===== src/rtl/tomasulo_pkg.sv =====
// Shared definitions for the Tomasulo core.
//   DEFAULT_DATA_W / DEFAULT_TAG_W : default result and tag widths
//   NO_SOURCE                      : all-zero tag, "no reservation station"
//   idx_w(n)                       : width of an index into n units (min 1)
package tomasulo_pkg;

  localparam int DEFAULT_DATA_W = 32;
  localparam int DEFAULT_TAG_W  = 6;

  localparam logic [DEFAULT_TAG_W-1:0] NO_SOURCE = '0;

  function automatic int idx_w(input int n);
    return (n <= 1) ? 1 : $clog2(n);
  endfunction

endpackage


===== src/rtl/cdb_arbiter_rr_picker.sv =====
// Combinational round-robin picker.
//   elig  : request vector of candidates
//   ptr   : highest-priority position this cycle (0..N-1)
//   found : at least one candidate is eligible
//   grant : one-hot winner
//   idx   : binary index of the winner
// Search order is ptr, ptr+1, ... wrapping modulo N; the first hit wins.
module rr_picker
  import tomasulo_pkg::*;
#(
  parameter int N  = 2,
  parameter int IW = idx_w(N)
) (
  input  logic [N-1:0]  elig,
  input  logic [IW-1:0] ptr,
  output logic          found,
  output logic [N-1:0]  grant,
  output logic [IW-1:0] idx
);

  always_comb begin
    // NOTE: every output gets a default before the loop so no path leaves
    // it unassigned; otherwise synthesis infers a latch.
    found = 1'b0;
    grant = '0;
    idx   = '0;
    for (int off = 0; off < N; off++) begin
      int j;
      // ptr is always < N, so one conditional subtract implements the wrap.
      j = int'(ptr) + off;
      if (j >= N) j = j - N;
      if (!found && elig[j]) begin
        found    = 1'b1;
        grant[j] = 1'b1;
        idx      = IW'(j);
      end
    end
  end

endmodule


===== src/rtl/cdb_arbiter.sv =====
// Common-data-bus arbiter: grants the CDB to one of N_UNITS execution units
// per cycle in round-robin order and broadcasts the winner's result and tag.
//   clock, reset_n : clock and asynchronous active-low reset
//   rts            : per-unit ready-to-send
//   unit_data      : unit i result in [i*DATA_W +: DATA_W]
//   unit_source    : unit i tag in [i*TAG_W +: TAG_W]
//   cdb_hold       : suppress any grant this edge (pointer frozen)
//   xmit           : one-cycle grant pulse, one-hot
//   CDB_data       : broadcast result (holds last value when idle)
//   CDB_source     : broadcast tag (NO_SOURCE when idle)
//   CDB_write      : broadcast valid, coincident with xmit
// All outputs are registered.
module cdb_arbiter
  import tomasulo_pkg::*;
#(
  parameter int N_UNITS = 2,
  parameter int DATA_W  = DEFAULT_DATA_W,
  parameter int TAG_W   = DEFAULT_TAG_W
) (
  input  logic                       clock,
  input  logic                       reset_n,
  input  logic [N_UNITS-1:0]         rts,
  input  logic [N_UNITS*DATA_W-1:0]  unit_data,
  input  logic [N_UNITS*TAG_W-1:0]   unit_source,
  input  logic                       cdb_hold,
  output logic [N_UNITS-1:0]         xmit,
  output logic [DATA_W-1:0]          CDB_data,
  output logic [TAG_W-1:0]           CDB_source,
  output logic                       CDB_write
);

  localparam int IW = idx_w(N_UNITS);

  logic [IW-1:0]      ptr;
  logic [N_UNITS-1:0] elig;
  logic               found;
  logic [N_UNITS-1:0] grant;
  logic [IW-1:0]      win_idx;
  logic [DATA_W-1:0]  sel_data;
  logic [TAG_W-1:0]   sel_src;

  // A unit granted last cycle still shows its stale rts this edge; mask it.
  assign elig = rts & ~xmit;

  rr_picker #(.N(N_UNITS), .IW(IW)) u_picker (
    .elig  (elig),
    .ptr   (ptr),
    .found (found),
    .grant (grant),
    .idx   (win_idx)
  );

  // AND-OR mux driven by the one-hot grant.
  always_comb begin
    sel_data = '0;
    sel_src  = '0;
    for (int i = 0; i < N_UNITS; i++) begin
      sel_data = sel_data | (unit_data[i*DATA_W +: DATA_W] & {DATA_W{grant[i]}});
      sel_src  = sel_src  | (unit_source[i*TAG_W +: TAG_W] & {TAG_W{grant[i]}});
    end
  end

  // NOTE: sequential state uses non-blocking assignments so every flop
  // samples the pre-edge values, independent of statement order.
  always_ff @(posedge clock or negedge reset_n) begin
    if (!reset_n) begin
      ptr        <= '0;
      xmit       <= '0;
      CDB_write  <= 1'b0;
      CDB_data   <= '0;
      CDB_source <= '0;
    end else if (found && !cdb_hold) begin
      xmit       <= grant;
      CDB_write  <= 1'b1;
      CDB_data   <= sel_data;
      CDB_source <= sel_src;
      ptr        <= (win_idx == IW'(N_UNITS - 1)) ? '0 : win_idx + IW'(1);
    end else begin
      // Idle: drop the tag so tag-matching consumers ignore the bus;
      // CDB_data keeps its last value.
      xmit       <= '0;
      CDB_write  <= 1'b0;
      CDB_source <= TAG_W'(NO_SOURCE);
    end
  end

endmodule


===== config.mk =====
export PLATFORM = asap7
export DESIGN_NAME = cdb_arbiter
export DESIGN_NICKNAME = d
export VERILOG_FILES = /design/src/rtl/tomasulo_pkg.sv /design/src/rtl/cdb_arbiter_rr_picker.sv /design/src/rtl/cdb_arbiter.sv
export SDC_FILE = /design/constraint.sdc
export NUM_CORES = 1
export LEC_CHECK = 0
export ABC_AREA = 1
export BUFFER_PORTS_ARGS = -buffer_cell BUFx2_ASAP7_75t_R
export CORE_ASPECT_RATIO = 1.75
export CORE_MARGIN = 2
export CORE_UTILIZATION = 45
export CORNER = TC
export DETAILED_ROUTE_END_ITERATION = 12
export PLACE_DENSITY = 0.82
export RECOVER_POWER = 50
export REMOVE_ABC_BUFFERS = 1
export SYNTH_ARGS = -nofsm -noshare
export SYNTH_HDL_FRONTEND = slang
export SYNTH_SLANG_ARGS = --single-unit
export TNS_END_PERCENT = 5

===== constraint.sdc =====
# times in ps, capacitances in fF
create_clock -name clock -period 230 [get_ports clock]
set_input_delay 34.5 -clock clock [delete_from_list [all_inputs] [get_ports clock]]
set_output_delay 34.5 -clock clock [all_outputs]
set_load 2 [all_outputs]

===== asap7_excerpts/config.mk =====
# From asap7/config.mk (excerpt)
# A value set with ?= is a default, which the design's own settings replace.
export DONT_USE_CELLS          = *x1p*_ASAP7* *xp*_ASAP7*
export DONT_USE_CELLS          += SDF* ICG*
export IO_PLACER_H             ?= M4
export IO_PLACER_V             ?= M5
export MIN_ROUTING_LAYER       ?= M2
export MIN_CLK_ROUTING_LAYER   ?= M4
export MAX_ROUTING_LAYER       ?= M7

===== asap7_excerpts/tech.lef =====
# From asap7/lef/asap7_tech_1x_201209.lef (excerpt)
LAYER M1
  TYPE ROUTING ;
  DIRECTION VERTICAL ;
  PITCH 0.036 ;
  WIDTH 0.018 ;
END M1
LAYER M2
  TYPE ROUTING ;
  DIRECTION HORIZONTAL ;
  WIDTH 0.018 ;
  PITCH 0.045 0.036 ;
END M2
LAYER M3
  TYPE ROUTING ;
  DIRECTION VERTICAL ;
  PITCH 0.036 ;
  WIDTH 0.018 ;
END M3
LAYER M4
  TYPE ROUTING ;
  DIRECTION HORIZONTAL ;
  PITCH 0.048 ;
  WIDTH 0.024 ;
END M4
LAYER M5
  TYPE ROUTING ;
  DIRECTION VERTICAL ;
  PITCH 0.048 ;
  WIDTH 0.024 ;
END M5
LAYER M6
  TYPE ROUTING ;
  DIRECTION HORIZONTAL ;
  PITCH 0.064 ;
  WIDTH 0.032 ;
END M6
LAYER M7
  TYPE ROUTING ;
  DIRECTION VERTICAL ;
  PITCH 0.064 ;
  WIDTH 0.032 ;
  TYPE ROUTING ;
  DIRECTION VERTICAL ;
END M7
# From asap7/lef/asap7sc7p5t_28_R_1x_220121a.lef (excerpt)
SITE asap7sc7p5t
  CLASS CORE ;
  SIZE 0.054 BY 0.270 ;
END asap7sc7p5t

===== asap7_excerpts/setRC.tcl =====
# From asap7/setRC.tcl (excerpt)
# Resistance in kohm and capacitance in fF, per um of wire. Final timing uses extracted values instead.
set_layer_rc -layer M2 -resistance 4.62311E-02 -capacitance 1.84542E-01
set_layer_rc -layer M3 -resistance 3.63251E-02 -capacitance 1.53955E-01
set_layer_rc -layer M4 -resistance 2.03083E-02 -capacitance 1.89434E-01
set_layer_rc -layer M5 -resistance 1.93005E-02 -capacitance 1.71593E-01
set_layer_rc -layer M6 -resistance 1.18619E-02 -capacitance 1.76146E-01
set_layer_rc -layer M7 -resistance 1.25311E-02 -capacitance 1.47030E-01
set_wire_rc -signal -resistance 3.23151E-02 -capacitance 1.73323E-01
set_wire_rc -clock -resistance 5.13971E-02 -capacitance 1.44549E-01

===== asap7_excerpts/cells.lib =====
/* An excerpt, not the whole library; the values are those that the flow read. Cells: for some kinds
   of gate, the type with the most total area after synthesis of run 1. Some cells of the worst
   setup path after synthesis of run 1 are included. Delay tables are given for some arcs of that
   path. The other tables are samples, cut to their first index points. Units and nominal
   conditions, the same in each file, are given once. Other cells, attributes and tables are
   omitted. */
/* asap7/lib/NLDM/asap7sc7p5t_AO_RVT_TT_nldm_211120.lib.gz */
library (asap7sc7p5t_AO_RVT_TT_nldm_211120) {
  delay_model : table_lookup;
  capacitive_load_unit (1,ff);
  leakage_power_unit : "1pW";
  time_unit : "1ps";
  voltage_unit : "1V";
  nom_temperature : 25;
  nom_voltage : 0.7;
  operating_conditions (PVT_0P7V_25C) {
    process : 1;
    temperature : 25;
    voltage : 0.7;
  }
  lu_table_template (delay_template_7x7_x1) {
    variable_1 : input_net_transition;
    variable_2 : total_output_net_capacitance;
  }
  cell (AOI21x1_ASAP7_75t_R) {
    area : 0.11664;
    leakage_power () {
      value : 126.959;
    }
    pin (Y) {
      direction : output;
      function : "(!A1 * !B) + (!A2 * !B)";
      timing () {
        related_pin : "A2";
        timing_sense : negative_unate;
        timing_type : combinational;
        cell_fall (delay_template_7x7_x1) {
          index_1 ("5, 10, 20, 40, 80, 160, 320");
          index_2 ("0.36, 0.72, 1.44, 2.88, 5.76, 11.52, 23.04");
          values ( \
            "6.73673, 7.811, 9.91174, 14.0489, 22.2616, 38.611, 71.2848", \
            "7.90629, 9.02455, 11.1392, 15.2868, 23.5011, 39.8788, 72.515", \
            "9.68339, 10.9649, 13.3614, 17.7008, 25.9404, 42.3269, 74.9015", \
            "12.2613, 13.8808, 16.7794, 21.8327, 30.7354, 47.1422, 79.8268", \
            "15.6422, 17.7701, 21.5903, 27.9274, 38.5339, 56.5924, 89.5696", \
            "19.6547, 22.5813, 27.8031, 36.315, 50.07, 71.9554, 108.557", \
            "24.397, 28.3656, 35.4219, 46.8271, 65.4933, 93.9671, 138.275" \
          );
        }
      }
    }
    pin (A1) {
      direction : input;
      capacitance : 1.11252;
      rise_capacitance : 1.09883;
      fall_capacitance : 1.11252;
    }
    pin (A2) {
      direction : input;
      capacitance : 0.963289;
      rise_capacitance : 0.963289;
      fall_capacitance : 0.962465;
    }
    pin (B) {
      direction : input;
      capacitance : 1.13437;
      rise_capacitance : 1.13437;
      fall_capacitance : 1.1324;
    }
  }
}
/* asap7/lib/NLDM/asap7sc7p5t_INVBUF_RVT_TT_nldm_220122.lib.gz */
library (asap7sc7p5t_INVBUF_RVT_TT_nldm_211120) {
  lu_table_template (delay_template_7x7_x1) {
    variable_1 : input_net_transition;
    variable_2 : total_output_net_capacitance;
  }
  cell (BUFx12f_ASAP7_75t_R) {
    area : 0.26244;
    pin (Y) {
      direction : output;
      function : "A";
      timing () {
        related_pin : "A";
        timing_sense : positive_unate;
        timing_type : combinational;
        cell_rise (delay_template_7x7_x1) {
          index_1 ("5, 10, 20, 40, 80, 160, 320");
          index_2 ("5.76, 11.52, 23.04, 46.08, 92.16, 184.32, 368.64");
          values ( \
            "15.1862, 17.7752, 22.2719, 30.6077, 46.8387, 79.0733, 143.455", \
            "16.961, 19.547, 24.0485, 32.4115, 48.6556, 80.9249, 145.258", \
            "20.194, 22.7676, 27.2723, 35.6106, 51.8465, 84.1, 148.491", \
            "25.062, 27.7024, 32.2982, 40.6709, 56.8764, 89.1262, 153.534", \
            "31.7529, 34.5034, 39.1339, 47.5545, 63.868, 96.2138, 160.479", \
            "40.5799, 43.5814, 48.4611, 56.9025, 73.1442, 105.411, 169.9", \
            "51.7309, 55.1891, 60.4784, 69.1332, 85.4139, 117.54, 181.874" \
          );
        }
      }
    }
    pin (A) {
      direction : input;
      capacitance : 2.34288;
      rise_capacitance : 2.34288;
      fall_capacitance : 2.34141;
    }
  }
  cell (INVx1_ASAP7_75t_R) {
    area : 0.04374;
    leakage_power () {
      value : 51.1588;
    }
    pin (Y) {
      direction : output;
      function : "!A";
    }
    pin (A) {
      direction : input;
      capacitance : 0.619928;
      rise_capacitance : 0.619928;
      fall_capacitance : 0.619647;
    }
  }
}
/* asap7/lib/NLDM/asap7sc7p5t_SEQ_RVT_TT_nldm_220123.lib */
library (asap7sc7p5t_SEQ_RVT_TT_nldm_220123) {
  power_lut_template (passive_power_template_7x1) {
    variable_1 : input_transition_time;
  }
  cell (DFFASRHQNx1_ASAP7_75t_R) {
    area : 0.37908;
    leakage_power () {
      value : 288.555;
    }
    pin (QN) {
      direction : output;
      function : "IQN";
    }
    pin (CLK) {
      direction : input;
      capacitance : 0.462899;
      rise_capacitance : 0.462899;
      fall_capacitance : 0.461096;
      internal_power () {
        when : "(!D * !RESETN * !SETN * !QN)";
        rise_power (passive_power_template_7x1) {
          index_1 ("5, 10");
          values ( \
            "0.267014, 0.264108" \
          );
        }
      }
    }
    pin (D) {
      direction : input;
      capacitance : 0.561679;
      rise_capacitance : 0.561679;
      fall_capacitance : 0.558755;
    }
    pin (RESETN) {
      direction : input;
      capacitance : 0.73979;
      rise_capacitance : 0.73979;
      fall_capacitance : 0.737324;
    }
    pin (SETN) {
      direction : input;
      capacitance : 1.07945;
      rise_capacitance : 1.07724;
      fall_capacitance : 1.07945;
    }
    ff (IQN,IQNN) {
      clear : "!SETN";
      clocked_on : "CLK";
      next_state : "!D";
      preset : "!RESETN";
    }
  }
}
/* asap7/lib/NLDM/asap7sc7p5t_SIMPLE_RVT_TT_nldm_211120.lib.gz */
library (asap7sc7p5t_SIMPLE_RVT_TT_nldm_211120) {
  lu_table_template (delay_template_7x7_x1) {
    variable_1 : input_net_transition;
    variable_2 : total_output_net_capacitance;
  }
  cell (NAND2x1_ASAP7_75t_R) {
    area : 0.08748;
    leakage_power () {
      value : 91.2355;
    }
    pin (Y) {
      direction : output;
      function : "(!A) + (!B)";
    }
    pin (A) {
      direction : input;
      capacitance : 0.990183;
      rise_capacitance : 0.990183;
      fall_capacitance : 0.953971;
    }
    pin (B) {
      direction : input;
      capacitance : 0.990331;
      rise_capacitance : 0.988843;
      fall_capacitance : 0.990331;
    }
  }
  cell (NAND2x2_ASAP7_75t_R) {
    area : 0.1458;
    pin (Y) {
      direction : output;
      function : "(!A) + (!B)";
      timing () {
        related_pin : "B";
        timing_sense : negative_unate;
        timing_type : combinational;
        cell_rise (delay_template_7x7_x1) {
          index_1 ("5, 10, 20, 40, 80, 160, 320");
          index_2 ("1.44, 2.88, 5.76, 11.52, 23.04, 46.08, 92.16");
          values ( \
            "8.55846, 11.6375, 17.5814, 29.141, 52.0179, 97.6616, 188.907", \
            "10.295, 13.3457, 19.2224, 30.8196, 53.7091, 99.3381, 190.594", \
            "13.4508, 16.9193, 22.8014, 34.3481, 57.3793, 103.087, 194.19", \
            "17.9853, 22.6464, 30.0821, 42.0118, 64.8345, 110.384, 201.503", \
            "24.4276, 30.8978, 40.9095, 56.0028, 79.8764, 125.16, 216.191", \
            "33.6499, 42.5444, 56.2274, 77.4247, 108.551, 155.981, 247.081", \
            "47.8284, 59.1631, 78.1231, 107.036, 149.713, 212.42, 307.624" \
          );
        }
      }
    }
    pin (A) {
      direction : input;
      capacitance : 1.92205;
      rise_capacitance : 1.92205;
      fall_capacitance : 1.84754;
    }
    pin (B) {
      direction : input;
      capacitance : 2.03952;
      rise_capacitance : 2.03814;
      fall_capacitance : 2.03952;
    }
  }
  cell (NOR2x1_ASAP7_75t_R) {
    area : 0.08748;
    leakage_power () {
      value : 82.0628;
    }
    pin (Y) {
      direction : output;
      function : "(!A * !B)";
    }
    pin (A) {
      direction : input;
      capacitance : 1.00136;
      rise_capacitance : 0.963743;
      fall_capacitance : 1.00136;
    }
    pin (B) {
      direction : input;
      capacitance : 1.01718;
      rise_capacitance : 1.01718;
      fall_capacitance : 1.01471;
    }
  }
}

Word-level counts from Yosys, hierarchy flattened. Index checks and enable logic that the tools add are counted.

Bits in registers: 42. Input bits: 81. Output and inout port bits: 41.

Add/subtract/negate cells: 4. Magnitude comparators: 6. Multiplexer cells: 22. Bitwise gates (word level): 9. Reductions and logical operators: 6.

Operator list (count): $and 32x32->32 (2); $ge 32x1->1 const B (2); $lt 32x3->1 const B (2); $mux 32 (2); $ge 32x3->1 const B (1); $or 32x32->32 (1); $sub 32x3->32 const B (1); $mux 1 (14); $and 6x6->6 (2); $mux 2 (3); $mux 6 (1); $or 6x6->6 (1); $logic_and 1x1->1 (4); $sub 1x2->3 const B (1); $add 1x1->2 const B (1); $and 2x2->2 (1); $demux 1 s1 (2); $ge 1x2->1 const B (1); $logic_not 1->1 (2); $not 2->2 (1); $or 2x2->2 (1); $add 1x1->1 const B (1).

Logic depth before layout (Yosys ltp). Gate-level depths: netlist of run 1.

Depth in word-level cells: 12. Depth in mapped cells: 7.

By module. From an unflattened synthesis of run 1, not the netlist that was laid out.

Cell total of the unflattened synthesis: 233. Area, all modules: 34.948 sq um.

By module, submodules not included: cdb_arbiter (times used 1, cells each 226, area each 34.321 sq um); rr_picker (times used 1, cells each 7, area each 0.627 sq um).

Least setup slack after synthesis of run 1. No wires, ideal clock.

Path type: register to register. From: reg xmit[1]. To: reg CDB_data[23]. Setup time: 21.2 ps. Arrival time: 206.7 ps. Data required time: 208.8 ps. Slack: 2.1 ps. Cell stages (with the launch flop): 8. Path buffers: 2. Period minus slack after synthesis: 227.9 ps. Path through: DFFASRHQNx1 NAND2x1 OAI21x1 BUFx6f NOR2x2 BUFx12f AOI21x1 NAND2x2.

Cells in the longest elaborated chain, start to end: 11. Elaborated cells on any way between the ends: 19.

RTL lines: from (decl) (RTL line cdb_arbiter.sv:26) `output logic [N_UNITS-1:0] xmit,`; from (signal assigned) (RTL line cdb_arbiter.sv:73) `xmit <= grant;`; $not 2->2 (*) (RTL line cdb_arbiter.sv:43) `assign elig = rts & ~xmit;`; $and 2x2->2 (*) (RTL line cdb_arbiter.sv:43); $mux 1 (not written as such) (3 in a row) (RTL line cdb_arbiter_rr_picker.sv:32) `if (!found && elig[j]) begin`; $mux 1 (RTL line cdb_arbiter_rr_picker.sv:32); $logic_not 1->1 (RTL line cdb_arbiter_rr_picker.sv:32); $logic_and 1x1->1 (RTL line cdb_arbiter_rr_picker.sv:32); $mux 2 (RTL line cdb_arbiter_rr_picker.sv:32); $and 32x32->32 (RTL line cdb_arbiter.sv:58) `sel_data = sel_data | (unit_data[i*DATA_W +: DATA_W] & {DATA_W{grant[i]}});`; $or 32x32->32 (RTL line cdb_arbiter.sv:58); to (signal assigned) (RTL line cdb_arbiter.sv:75) `CDB_data <= sel_data;`; to (decl) (RTL line cdb_arbiter.sv:27) `output logic [DATA_W-1:0] CDB_data,`.

Mark *: on every way between the ends. The rest lies on a longest branch, timed or not. The select of a mux whose other input is x is not followed. A chain may end at the register's enable or synchronous reset.

Worst setup path in the final report of run 1.
From: reg xmit[0]. To: reg CDB_data[6].

Same word-level chain as after synthesis.

The excerpt's cells in the synthesized netlist of run 1.
Cells by type: DFFASRHQNx1 (count 42, total area 15.921 sq um); NOR2x1 (count 59, total area 5.161 sq um); AOI21x1 (count 33, total area 3.849 sq um); NAND2x1 (count 35, total area 3.062 sq um); INVx1 (count 66, total area 2.887 sq um); NAND2x2 (count 19, total area 2.770 sq um); BUFx12f (count 2, total area 0.525 sq um); types not in the excerpt (9) (count 24, total area 2.756 sq um); all cells (count 280, total area 36.931 sq um).

Worst setup path after synthesis of run 1, arc by arc. No wires, ideal clock.

Path type: register to register. Launch clock arrival: 0.0 ps.

Arcs: DFFASRHQNx1 (pins CLK->QN, edge in and out rise->fall, input slew 0.0 ps, load capacitance 2.04 fF, cell delay 60.2 ps, output arrival 60.2 ps); NAND2x1 (pins A->Y, edge in and out fall->rise, input slew 32.1 ps, load capacitance 1.92 fF, cell delay 24.9 ps, output arrival 85.1 ps); OAI21x1 (pins A2->Y, edge in and out rise->fall, input slew 28.1 ps, load capacitance 1.20 fF, cell delay 14.0 ps, output arrival 99.1 ps); BUFx6f (pins A->Y, edge in and out fall->fall, input slew 16.4 ps, load capacitance 11.18 fF, cell delay 25.8 ps, output arrival 124.9 ps); NOR2x2 (pins B->Y, edge in and out fall->rise, input slew 17.4 ps, load capacitance 9.83 fF, cell delay 29.0 ps, output arrival 153.9 ps); BUFx12f (pins A->Y, edge in and out rise->rise, input slew 47.3 ps, load capacitance 9.79 fF, cell delay 28.1 ps, output arrival 182.0 ps); AOI21x1 (pins A2->Y, edge in and out rise->fall, input slew 13.8 ps, load capacitance 2.04 fF, cell delay 13.7 ps, output arrival 195.8 ps); NAND2x2 (pins B->Y, edge in and out fall->rise, input slew 18.7 ps, load capacitance 0.56 fF, cell delay 10.9 ps, output arrival 206.7 ps).

Arrival time: 206.7 ps. Data required time: 208.8 ps. Slack: 2.1 ps.

==> metrics, run 1 <==
hold path startpoint=unit_data[8]; largest delay contributor family on the critical path=simple AND/OR/NAND/NOR gates; total power=0.627 mW; register area=15.9 um^2; kind of critical path=reg -> reg; required time worst endpoint=270 ps; sequential cell area fraction in the yosys report=a little over two fifths; Worst Hold Class=in -> reg; Sw Share=38.7%; Synth Cell Area=36.9 um^2; share of cells above drive strength 1=43.9%; worst hold stages=3; final setup fails=0; setup TNS=0 ps; share of total power in the clock network=19.0%; Initial DRC Count=~40; Top Ports=122; Final Hold Viols=0; cell internal pwr=about 0.38 mW; clk buf depth=2; part of the power in registers=between 30% and 40%; fin nets=590; Placer Congestion=roughly 0.54; arrival time at the worst endpoint=266 ps; Critical Path Sink Type=register; Initial Util=47.1%; Leakage=36.2 nW; RSZ-0062 raised after global routing=true; Worst R2R Path Depth=7; hold worst-path end=CDB_data[8]; CTS Buf Count=5; clock insertion delay at the later pin of the skew report=56 ps; Resized cells post-CTS=0; clock-pin slew on the worst setup and hold paths=23 ps; # clock sinks=42; Crit path top cell by count=BUFx3; Port Buffers=121; Core Area=78.4 um^2; pwr/cell area=11400 nW/um^2; antenna-violating nets left=0; max-slew violations=0; cells after synthesis=280; Worst-Margin Slew=109 ps; Net Sw Power=0.243 mW; Worst Clk Skew=3.65 ps; root buffer cell=BUFx4; total gr overflow=0; multi-input logic area=16.4 um^2; Yosys warnings=1; maximum clock frequency=4.43 GHz; Max-Cap Viols=0; area grow syn2layout=48.5%; R2R Setup Slk=roughly 4.2 ps; # DRC=0; vias=3031; WL final=1000 um; crit path cell chain=BUFx3 -> AND2x4 -> OAI21x1 -> NOR2x2 -> BUFx3 -> NAND2x1 -> NAND2x2; Worst R2R End=CDB_data[6]; max incr delay on CP=65 ps; post-DP HPWL=774 um; CP bufs+invs=2; number of synthesized register bits=42; DIE AREA=around 170 um^2; FILL cells=between 400 and 500; drt first pass iters=4; Tmin final=226 ps; Tot GR Track Use=7.15%; n_diodes=0; combinational group share of total power=between 40% and 50%; Setup crit start kind=register; Slew headroom=65.9%; Yosys cell types=16; H-tree Lvls=2; fin area=54.9 um^2; number of global-route vias before repair=3214; post-placement cell area=49.7 um^2; site row count=43; Die W=around 11 um; first-pass GRT wire length=around 1600 um; pin count of the biggest net entering global routing=25; Util after Layout=70.0%; R2R Path Start=xmit[0]; TritonCTS clock tree=built; Peak supply drop=around 4.0 mV; final period utilization=98.2%; worst-path fanout max=9; routed wire length per instance=1.68 um; Vias/cell=5.09; Die H=16.0 um; status=complete, no violations; slowest CP cell=DFFASRHQNx1; Mean Syn Cell Area=0.132 um^2
[final cells by class]
class | count | share of cell area (%)
Timing Repair Buffer | 192 | 26.4
Clock buffer | 7 | 1.20
Tie cell | 42 | 3.35
Sequential cell | 42 | 29.0
Tap cell | 86 | 4.57
Inverter | 67 | 5.37
Clock inverter | 1 | 0.133
Multi-Input combinational cell | 159 | 29.9
[placed cells by master (no fill, tap or decap), drive strengths merged]
cell,count
DFFASRHQN,42
NAND2,54
OAI21,9
AOI21,33
INV,68
BUF,199
TIEHI,42
AND2,2
NOR2,61
[repair_timing]
action	4_1_cts	5_1_grt
hold buffers	60	0
endpoints found under the hold margin	47	0
setup buffers	0	1
setup endpoints to repair	0	20
[metal layers]
metal / wire, um / track usage [%] / part of all wire [%] / vias up
M6: 0 / 0 / 0 / 0
M1: - / - / - / 1218
M7: 0 / 0 / 0 / -
M4: 82 / 2.78 / 8.2 / 83
M2: 281 / 11.1 / 28 / 1535
M3: 530 / 15.8 / 53 / 195
M5: 108 / 5.15 / 11 / 0
[flip-flops by register name (all words and copies together) (netlist names)]
signal,flops
CDB_data,32
CDB_source,6
xmit,2
CDB_write,1
ptr,1
[stage by stage]
stage | hold slack, ps | setup slack [ps] | cells
after detailed placement | 49.6 | 6.28 | 527
final | 2.96 | 4.23 | 596
after global routing | 0.310 | -2.43 | 596
after global placement | 49.6 | 14.0 | 527
after CTS | 0.0932 | 3.31 | 595
after floorplan | 13.3 | -127 | 310
[cell families (layout without fill, tap and decap cells)]
kind of cell,Yosys count,count (layout),synth area share (%)
and+or+nand+nor,117,117,31.2
buffers and inverters,78,267,12.3
DFF,42,42,43.1
other,1,42,0.118
AOI/OAI and AO/OA,42,42,13.3
[Yosys cell counts, drive strengths merged]
library cell  instances  share of area (%)
TIEHI                 1               0.12
NAND2                54                 16
NOR2                 61                 15
BUF                  11                4.3
AND2                  2               0.63
INV                  67                8.0
DFFASRHQN            42                 43
AOI21                33                 10
OAI21                 9                2.8
[worst max path at each step]
stage             from            to  slack, ps  cells past startpoint
2_1_floorplan  xmit[0]  CDB_data[12]       -127                      5
3_3_place_gp   xmit[0]  CDB_data[25]         14                      6
3_5_place_dp   xmit[0]  CDB_data[11]          6                      6
4_1_cts        xmit[0]  CDB_data[30]          3                      6
5_1_grt        xmit[0]   CDB_data[6]         -2                      7
6_report       xmit[0]   CDB_data[6]          4                      7
[worst min-delay path, stage by stage]
cell and delay [ps]:
BUFx2 15, NAND2x1 15, NAND2x2 9
[power by group through the flow]
stage	clock network (mW)	registers (mW)	logic, mW
after floorplan	0	0.244	0.156
after global placement	0	0.246	0.245
after detailed placement	0	0.247	0.249
after CTS	0.121	0.242	0.267
after global routing	0.126	0.244	0.280
final	0.119	0.242	0.266
Note: power is estimated with default switching activity, not from simulation.
==> run 2, diff against run 1 <==
BUFFER_PORTS_ARGS = default   (was -buffer_cell BUFx2_ASAP7_75t_R)
CORE_UTILIZATION = 50   (was 45)
DONT_BUFFER_PORTS = 1   (was default)
PLACE_DENSITY = 0.73   (was 0.82)
==> metrics, run 2 (synthesis results as in run 1) <==
status=complete, no violations; arrival time at the worst endpoint=263 ps (-3 ps); fin area=51.7 um^2 (-5.7%); highest metal used=M5; cell internal pwr=0.389 mW (+1.2%); wl on M2=254 um (-9.6%); maximum clock frequency=4.48 GHz (+1.2%); Worst Clk Skew=3.18 ps (-0.476 ps); Vias/cell=5.46 (+7.3%); antenna-violating nets left=0 (unchanged); flip-flop count of the largest register after layout=32 (unchanged); post-DP HPWL=682 um (-12%); Top Ports=122 (unchanged); root buffer cell=BUFx4; Leakage=33.8 nW (-6.8%); kind of critical path=reg -> reg; most flop-heavy register=CDB_data; routed wire length per instance=1.79 um (+6.6%); leading cell type in the layout, fill and taps excluded=BUFx2; Peak supply drop=4.17 mV (+3.4%); total power=0.621 mW (-0.99%); biggest registers after layout=CDB_data (32), CDB_source (6), xmit (2); TritonCTS clock tree=built; first-pass GRT wire length=1430 um (-10%); Slew headroom=40.1% (-26 points); Hold WS=1.70 ps (-1.27 ps); Place WS=5.06 ps (-1.22 ps); part of the power in registers=39.0% (+0.4 points); Initial Util=51.9% (+4.8 points); Sw Share=37.3% (-1.4 points); post-placement cell area=40.9 um^2 (-18%); vias=2975 (-1.8%); pin count of the biggest net entering global routing=43 (+72%); FILL cells=310 (-23%); max-slew violations=0 (unchanged); R2R Path Start=xmit[0]; final setup margin=6.89 ps (+2.66 ps); worst hold stages=3 (unchanged); M4 routed WL=118 um (+44%); clock-pin slew on the worst setup and hold paths=24 ps (about the same); RSZ-0062 raised after global routing=true; site row count=41 (-4.7%); Max-Cap Viols=0 (unchanged); hold path startpoint=unit_data[7]; Core Area=71.1 um^2 (-9.2%); fin nets=543 (-8.0%); clk buf depth=2 (unchanged); Critical Path Sink Type=register; Worst Hold Class=in -> reg; H-tree Lvls=2 (unchanged); commonest cells after routing, fill and taps aside=BUFx2 (134), INVx1 (66), NOR2x1 (59), DFFASRHQNx1 (42), TIEHIx1 (42); drt first pass iters=4 (unchanged); share of cells above drive strength 1=38.2% (-5.7 points); share of total power in the clock network=24.5% (+5.5 points); Worst R2R Path Depth=6 (-1); final period utilization=97.0% (-1.2 points); Initial DRC Count=20 (-51%); pwr/cell area=12000 nW/um^2 (+5.0%); hold worst-path end=CDB_data[7]; worst-path fanout max=18 (+9); Util after Layout=72.7% (+2.7 points); # DRC=0 (unchanged); n_diodes=0 (unchanged); Placer Congestion=0.557 (+3.2%); Final Hold Viols=0 (unchanged); combinational group share of total power=36.5% (-5.9 points); Die W=10.5 um (-3.2%); Tmin final=223 ps (-2.66 ps); CTS Buf Count=5 (unchanged); clock insertion delay at the later pin of the skew report=56 ps (about the same); Tot GR Track Use=7.05% (-0.10 points); Setup crit start kind=register; final setup fails=0 (unchanged); Port Buffers=0 (-100%); WL final=978 um (-2.5%); Net Sw Power=0.232 mW (-4.4%); DIE AREA=161 um^2 (-7.0%); R2R Setup Slk=7 ps (+3 ps); setup bufs post-CTS=0 (unchanged); Die H=15.4 um (-3.9%); Worst-Margin Slew=192 ps (+82.5 ps); Worst R2R End=CDB_data[30]; total gr overflow=0 (unchanged); # clock sinks=42 (unchanged); area grow syn2layout=40.1%; number of global-route vias before repair=2843 (-12%); M3 wire len=486 um (-8.3%); required time worst endpoint=270 ps (about the same)
run 2: worst max path at each step:
| stage | slack (ps) | end | start |
|---|---|---|---|
| 3_3_place_gp | 8 | CDB_data[5] | xmit[0] |
| 2_1_floorplan | -127 | CDB_data[12] | xmit[0] |
| 6_report | 7 | CDB_data[30] | xmit[0] |
| 5_1_grt | -2 | CDB_data[22] | xmit[1] |
| 3_5_place_dp | 5 | CDB_data[9] | xmit[0] |
| 4_1_cts | 3 | CDB_data[9] | xmit[0] |
run 2: cell type report:
class | instances | area, um^2 | area share [%]
flip-flops and latches | 42 | 15.9 | 30.8
clock buffers | 8 | 1.04 | 2.00
well taps | 82 | 2.39 | 4.62
inverters | 67 | 2.95 | 5.69
repair buffers | 145 | 11.2 | 21.6
multi-input cells | 159 | 16.4 | 31.7
tie cells | 42 | 1.84 | 3.55
run 2: layer usage:
metal  global-route usage [%]  vias to the layer above
M7                          0                        -
M1                          -                     1124
M4                       4.06                       84
M3                       14.9                      221
M2                       11.3                     1546
M5                       4.34                        0
M6                          0                        0
run 2: timing repair:
action                                 in CTS  in global routing
gates resized for setup                     0                  1
endpoints found under the hold margin      82                 22
hold buffers                              101                 33
setup endpoints to repair                   0                 20
run 2: per-stage QoR:
step | instances | TNS (ps)
final | 545 | 0
after global routing | 545 | -3.35
after CTS | 512 | 0
after detailed placement | 403 | 0
after global placement | 403 | 0
after floorplan | 310 | -4545
run 2: power groups by stage:
stage,registers (mW),logic (mW),clock network (mW)
2_1_floorplan,0.244,0.156,0
3_3_place_gp,0.246,0.179,0
3_5_place_dp,0.247,0.180,0
4_1_cts,0.242,0.217,0.154
5_1_grt,0.244,0.240,0.160
6_report,0.242,0.226,0.152
run 2: worst max-delay path, cell delays in order (launching register included):
cell and delay (ps):
DFFASRHQNx1 73, NAND2x1 25, OAI21x1 19, NOR2x2 16
BUFx6f 30, NAND2x1 22, NAND2x2 16
==> run 3, diff against run 2 <==
MAX_ROUTING_LAYER = M5   (was default)
==> metrics, run 3 (synthesis results as in run 1) <==
status=complete, no violations; slowest CP cell=DFFASRHQNx1; arrival time at the worst endpoint=263 ps (about the same); Tmin final=224 ps (+0.411 ps); Net Sw Power=0.233 mW (+0.49%); Placer Congestion=0.594 (+6.6%); final period utilization=97.2% (+0.18 points); hold worst-path end=CDB_write; # DRC=0 (unchanged); area grow syn2layout=41.4%; Slew headroom=42.2% (+2.1 points); total power=0.618 mW (-0.44%); H-tree Lvls=2 (unchanged); kind of critical path=reg -> reg; clock insertion delay at the later pin of the skew report=56 ps (about the same); # clock sinks=42 (unchanged); clock-pin slew on the worst setup and hold paths=23 ps (about the same); max incr delay on CP=71 ps (-2 ps); Max-Cap Viols=0 (unchanged); share of total power in the clock network=23.7% (-0.8 points); register area=15.9 um^2 (unchanged); Die H=15.4 um (unchanged); hold path startpoint=cdb_hold; number of global-route vias before repair=2880 (+1.3%); R2R Setup Slk=6 ps (about the same); largest delay contributor family on the critical path=flip-flops; Port Buffers=0 (unchanged); maximum clock frequency=4.47 GHz (-0.18%); total gr overflow=0 (unchanged); CP bufs+invs=2 (+1); most flop-heavy register=CDB_data; flip-flop count of the largest register after layout=32 (unchanged); n_diodes=0 (unchanged); part of the power in registers=39.2% (+0.2 points); Initial DRC Count=28 (+40%); first-pass GRT wire length=1420 um (-1.0%); required time worst endpoint=269 ps (about the same); Top Ports=122 (unchanged); combinational group share of total power=37.2% (+0.7 points); R2R Path Start=xmit[0]; M3 wire len=465 um (-4.3%); Worst Clk Skew=2.80 ps (-0.372 ps); cell internal pwr=0.385 mW (-0.99%); Peak supply drop=3.96 mV (-4.9%); post-DP HPWL=674 um (-1.2%); FILL cells=338 (+9.0%); pin count of the biggest net entering global routing=43 (unchanged); fin nets=549 (+1.1%); Worst Hold Class=in -> reg; Final Hold Viols=0 (unchanged); final setup margin=6.48 ps (-0.411 ps); max-slew violations=0 (unchanged); Sw Share=37.7% (+0.35 points); share of cells above drive strength 1=39.0% (+0.79 points); Worst-Margin Slew=185 ps (-6.60 ps); final setup fails=0 (unchanged); Worst R2R End=CDB_data[19]; worst-path fanout max=16 (-2); antenna-violating nets left=0 (unchanged); Initial Util=51.9% (unchanged); leading cell type in the layout, fill and taps excluded=BUFx2; Vias/cell=5.33 (-2.3%); root buffer cell=BUFx4; wl on M2=267 um (+5.1%); Leakage=34.3 nW (+1.6%); routed wire length per instance=1.77 um (-1.4%); Critical Path Sink Type=register; RSZ-0062 raised after global routing=true; Worst R2R Path Depth=6 (unchanged); multi-input logic area=16.4 um^2 (unchanged); Tot GR Track Use=9.25% (+2.2 points); Crit path top cell by count=AOI21x1; drt first pass iters=4 (unchanged); DIE AREA=161 um^2 (unchanged); Place WS=4.52 ps (-0.536 ps); TritonCTS clock tree=built; Die W=10.5 um (unchanged); WL final=975 um (-0.31%); worst hold stages=2 (-1); pwr/cell area=11800 nW/um^2 (-1.4%); site row count=41 (unchanged); CTS Buf Count=5 (unchanged); biggest registers after layout=CDB_data (32), CDB_source (6), xmit (2); clk buf depth=2 (unchanged); vias=2939 (-1.2%); commonest cells after routing, fill and taps aside=BUFx2 (136), INVx1 (66), NOR2x1 (59), DFFASRHQNx1 (42), TIEHIx1 (42); M4 routed WL=113 um (-4.2%); Core Area=71.1 um^2 (unchanged); Setup crit start kind=register; crit path cell chain=NAND2x1 -> AOI21x1 -> BUFx6f -> BUFx3 -> NOR2x1 -> AOI21x1
run 3: changes by cell type in the layout (fill, tap and decap cells not counted), sizes merged:
cell | before | now
BUF | 153 | 159
run 3: area by class of cell:
cell class	count	area share, %
multi-input combinational	159	31.4
sequential	42	30.5
clock buffer	8	1.84
timing repair buffer	151	22.5
tap	82	4.58
inverter	67	5.67
tie	42	3.52
run 3: power groups by stage:
stage	Sequential, mW	Clock (mW)	Combinational, mW
finish	0.242	0.146	0.230
global route	0.244	0.152	0.244
CTS	0.242	0.147	0.219
detailed placement	0.247	0	0.182
global placement	0.246	0	0.180
floorplan	0.244	0	0.156
run 3: timing repair:
action                                  in CTS  in global routing
resized for setup                            0                  2
setup buffers                                0                  4
endpoints found under the setup margin       0                 23
hold buffers                               101                 34
endpoints found under the hold margin       82                 23
run 3: worst max path at each step:
stage          startpoint      endpoint  slack (ps)  depth (start not counted)
2_1_floorplan     xmit[0]  CDB_data[12]        -127                          5
3_3_place_gp      xmit[0]  CDB_data[28]           7                          6
3_5_place_dp      xmit[0]   CDB_data[9]           5                          6
4_1_cts           xmit[0]   CDB_data[9]           2                          6
5_1_grt           xmit[0]  CDB_data[19]          -2                          6
6_report          xmit[0]  CDB_data[19]           6                          6
run 3: layer usage:
metal	part of all wire, %	global-route usage (%)
M7	0	-
M6	0	-
M5	13	5.96
M4	12	4.01
M3	48	14.2
M2	27	11.0
run 3: stage by stage:
stage | std cells | cell area [um^2] | utilization, % | TNS [ps] | hold slack, ps
floorplan | 310 | 37.1 | - | -4545 | 13.3
finish | 551 | 52.2 | 73.4 | 0 | 1.73
CTS | 513 | 49.4 | 69.4 | 0 | -4.54
detailed placement | 404 | 41.0 | 57.7 | 0 | 14.6
global placement | 404 | 41.0 | 57.7 | 0 | 14.5
global route | 551 | 52.2 | 73.4 | -4.12 | 0.428
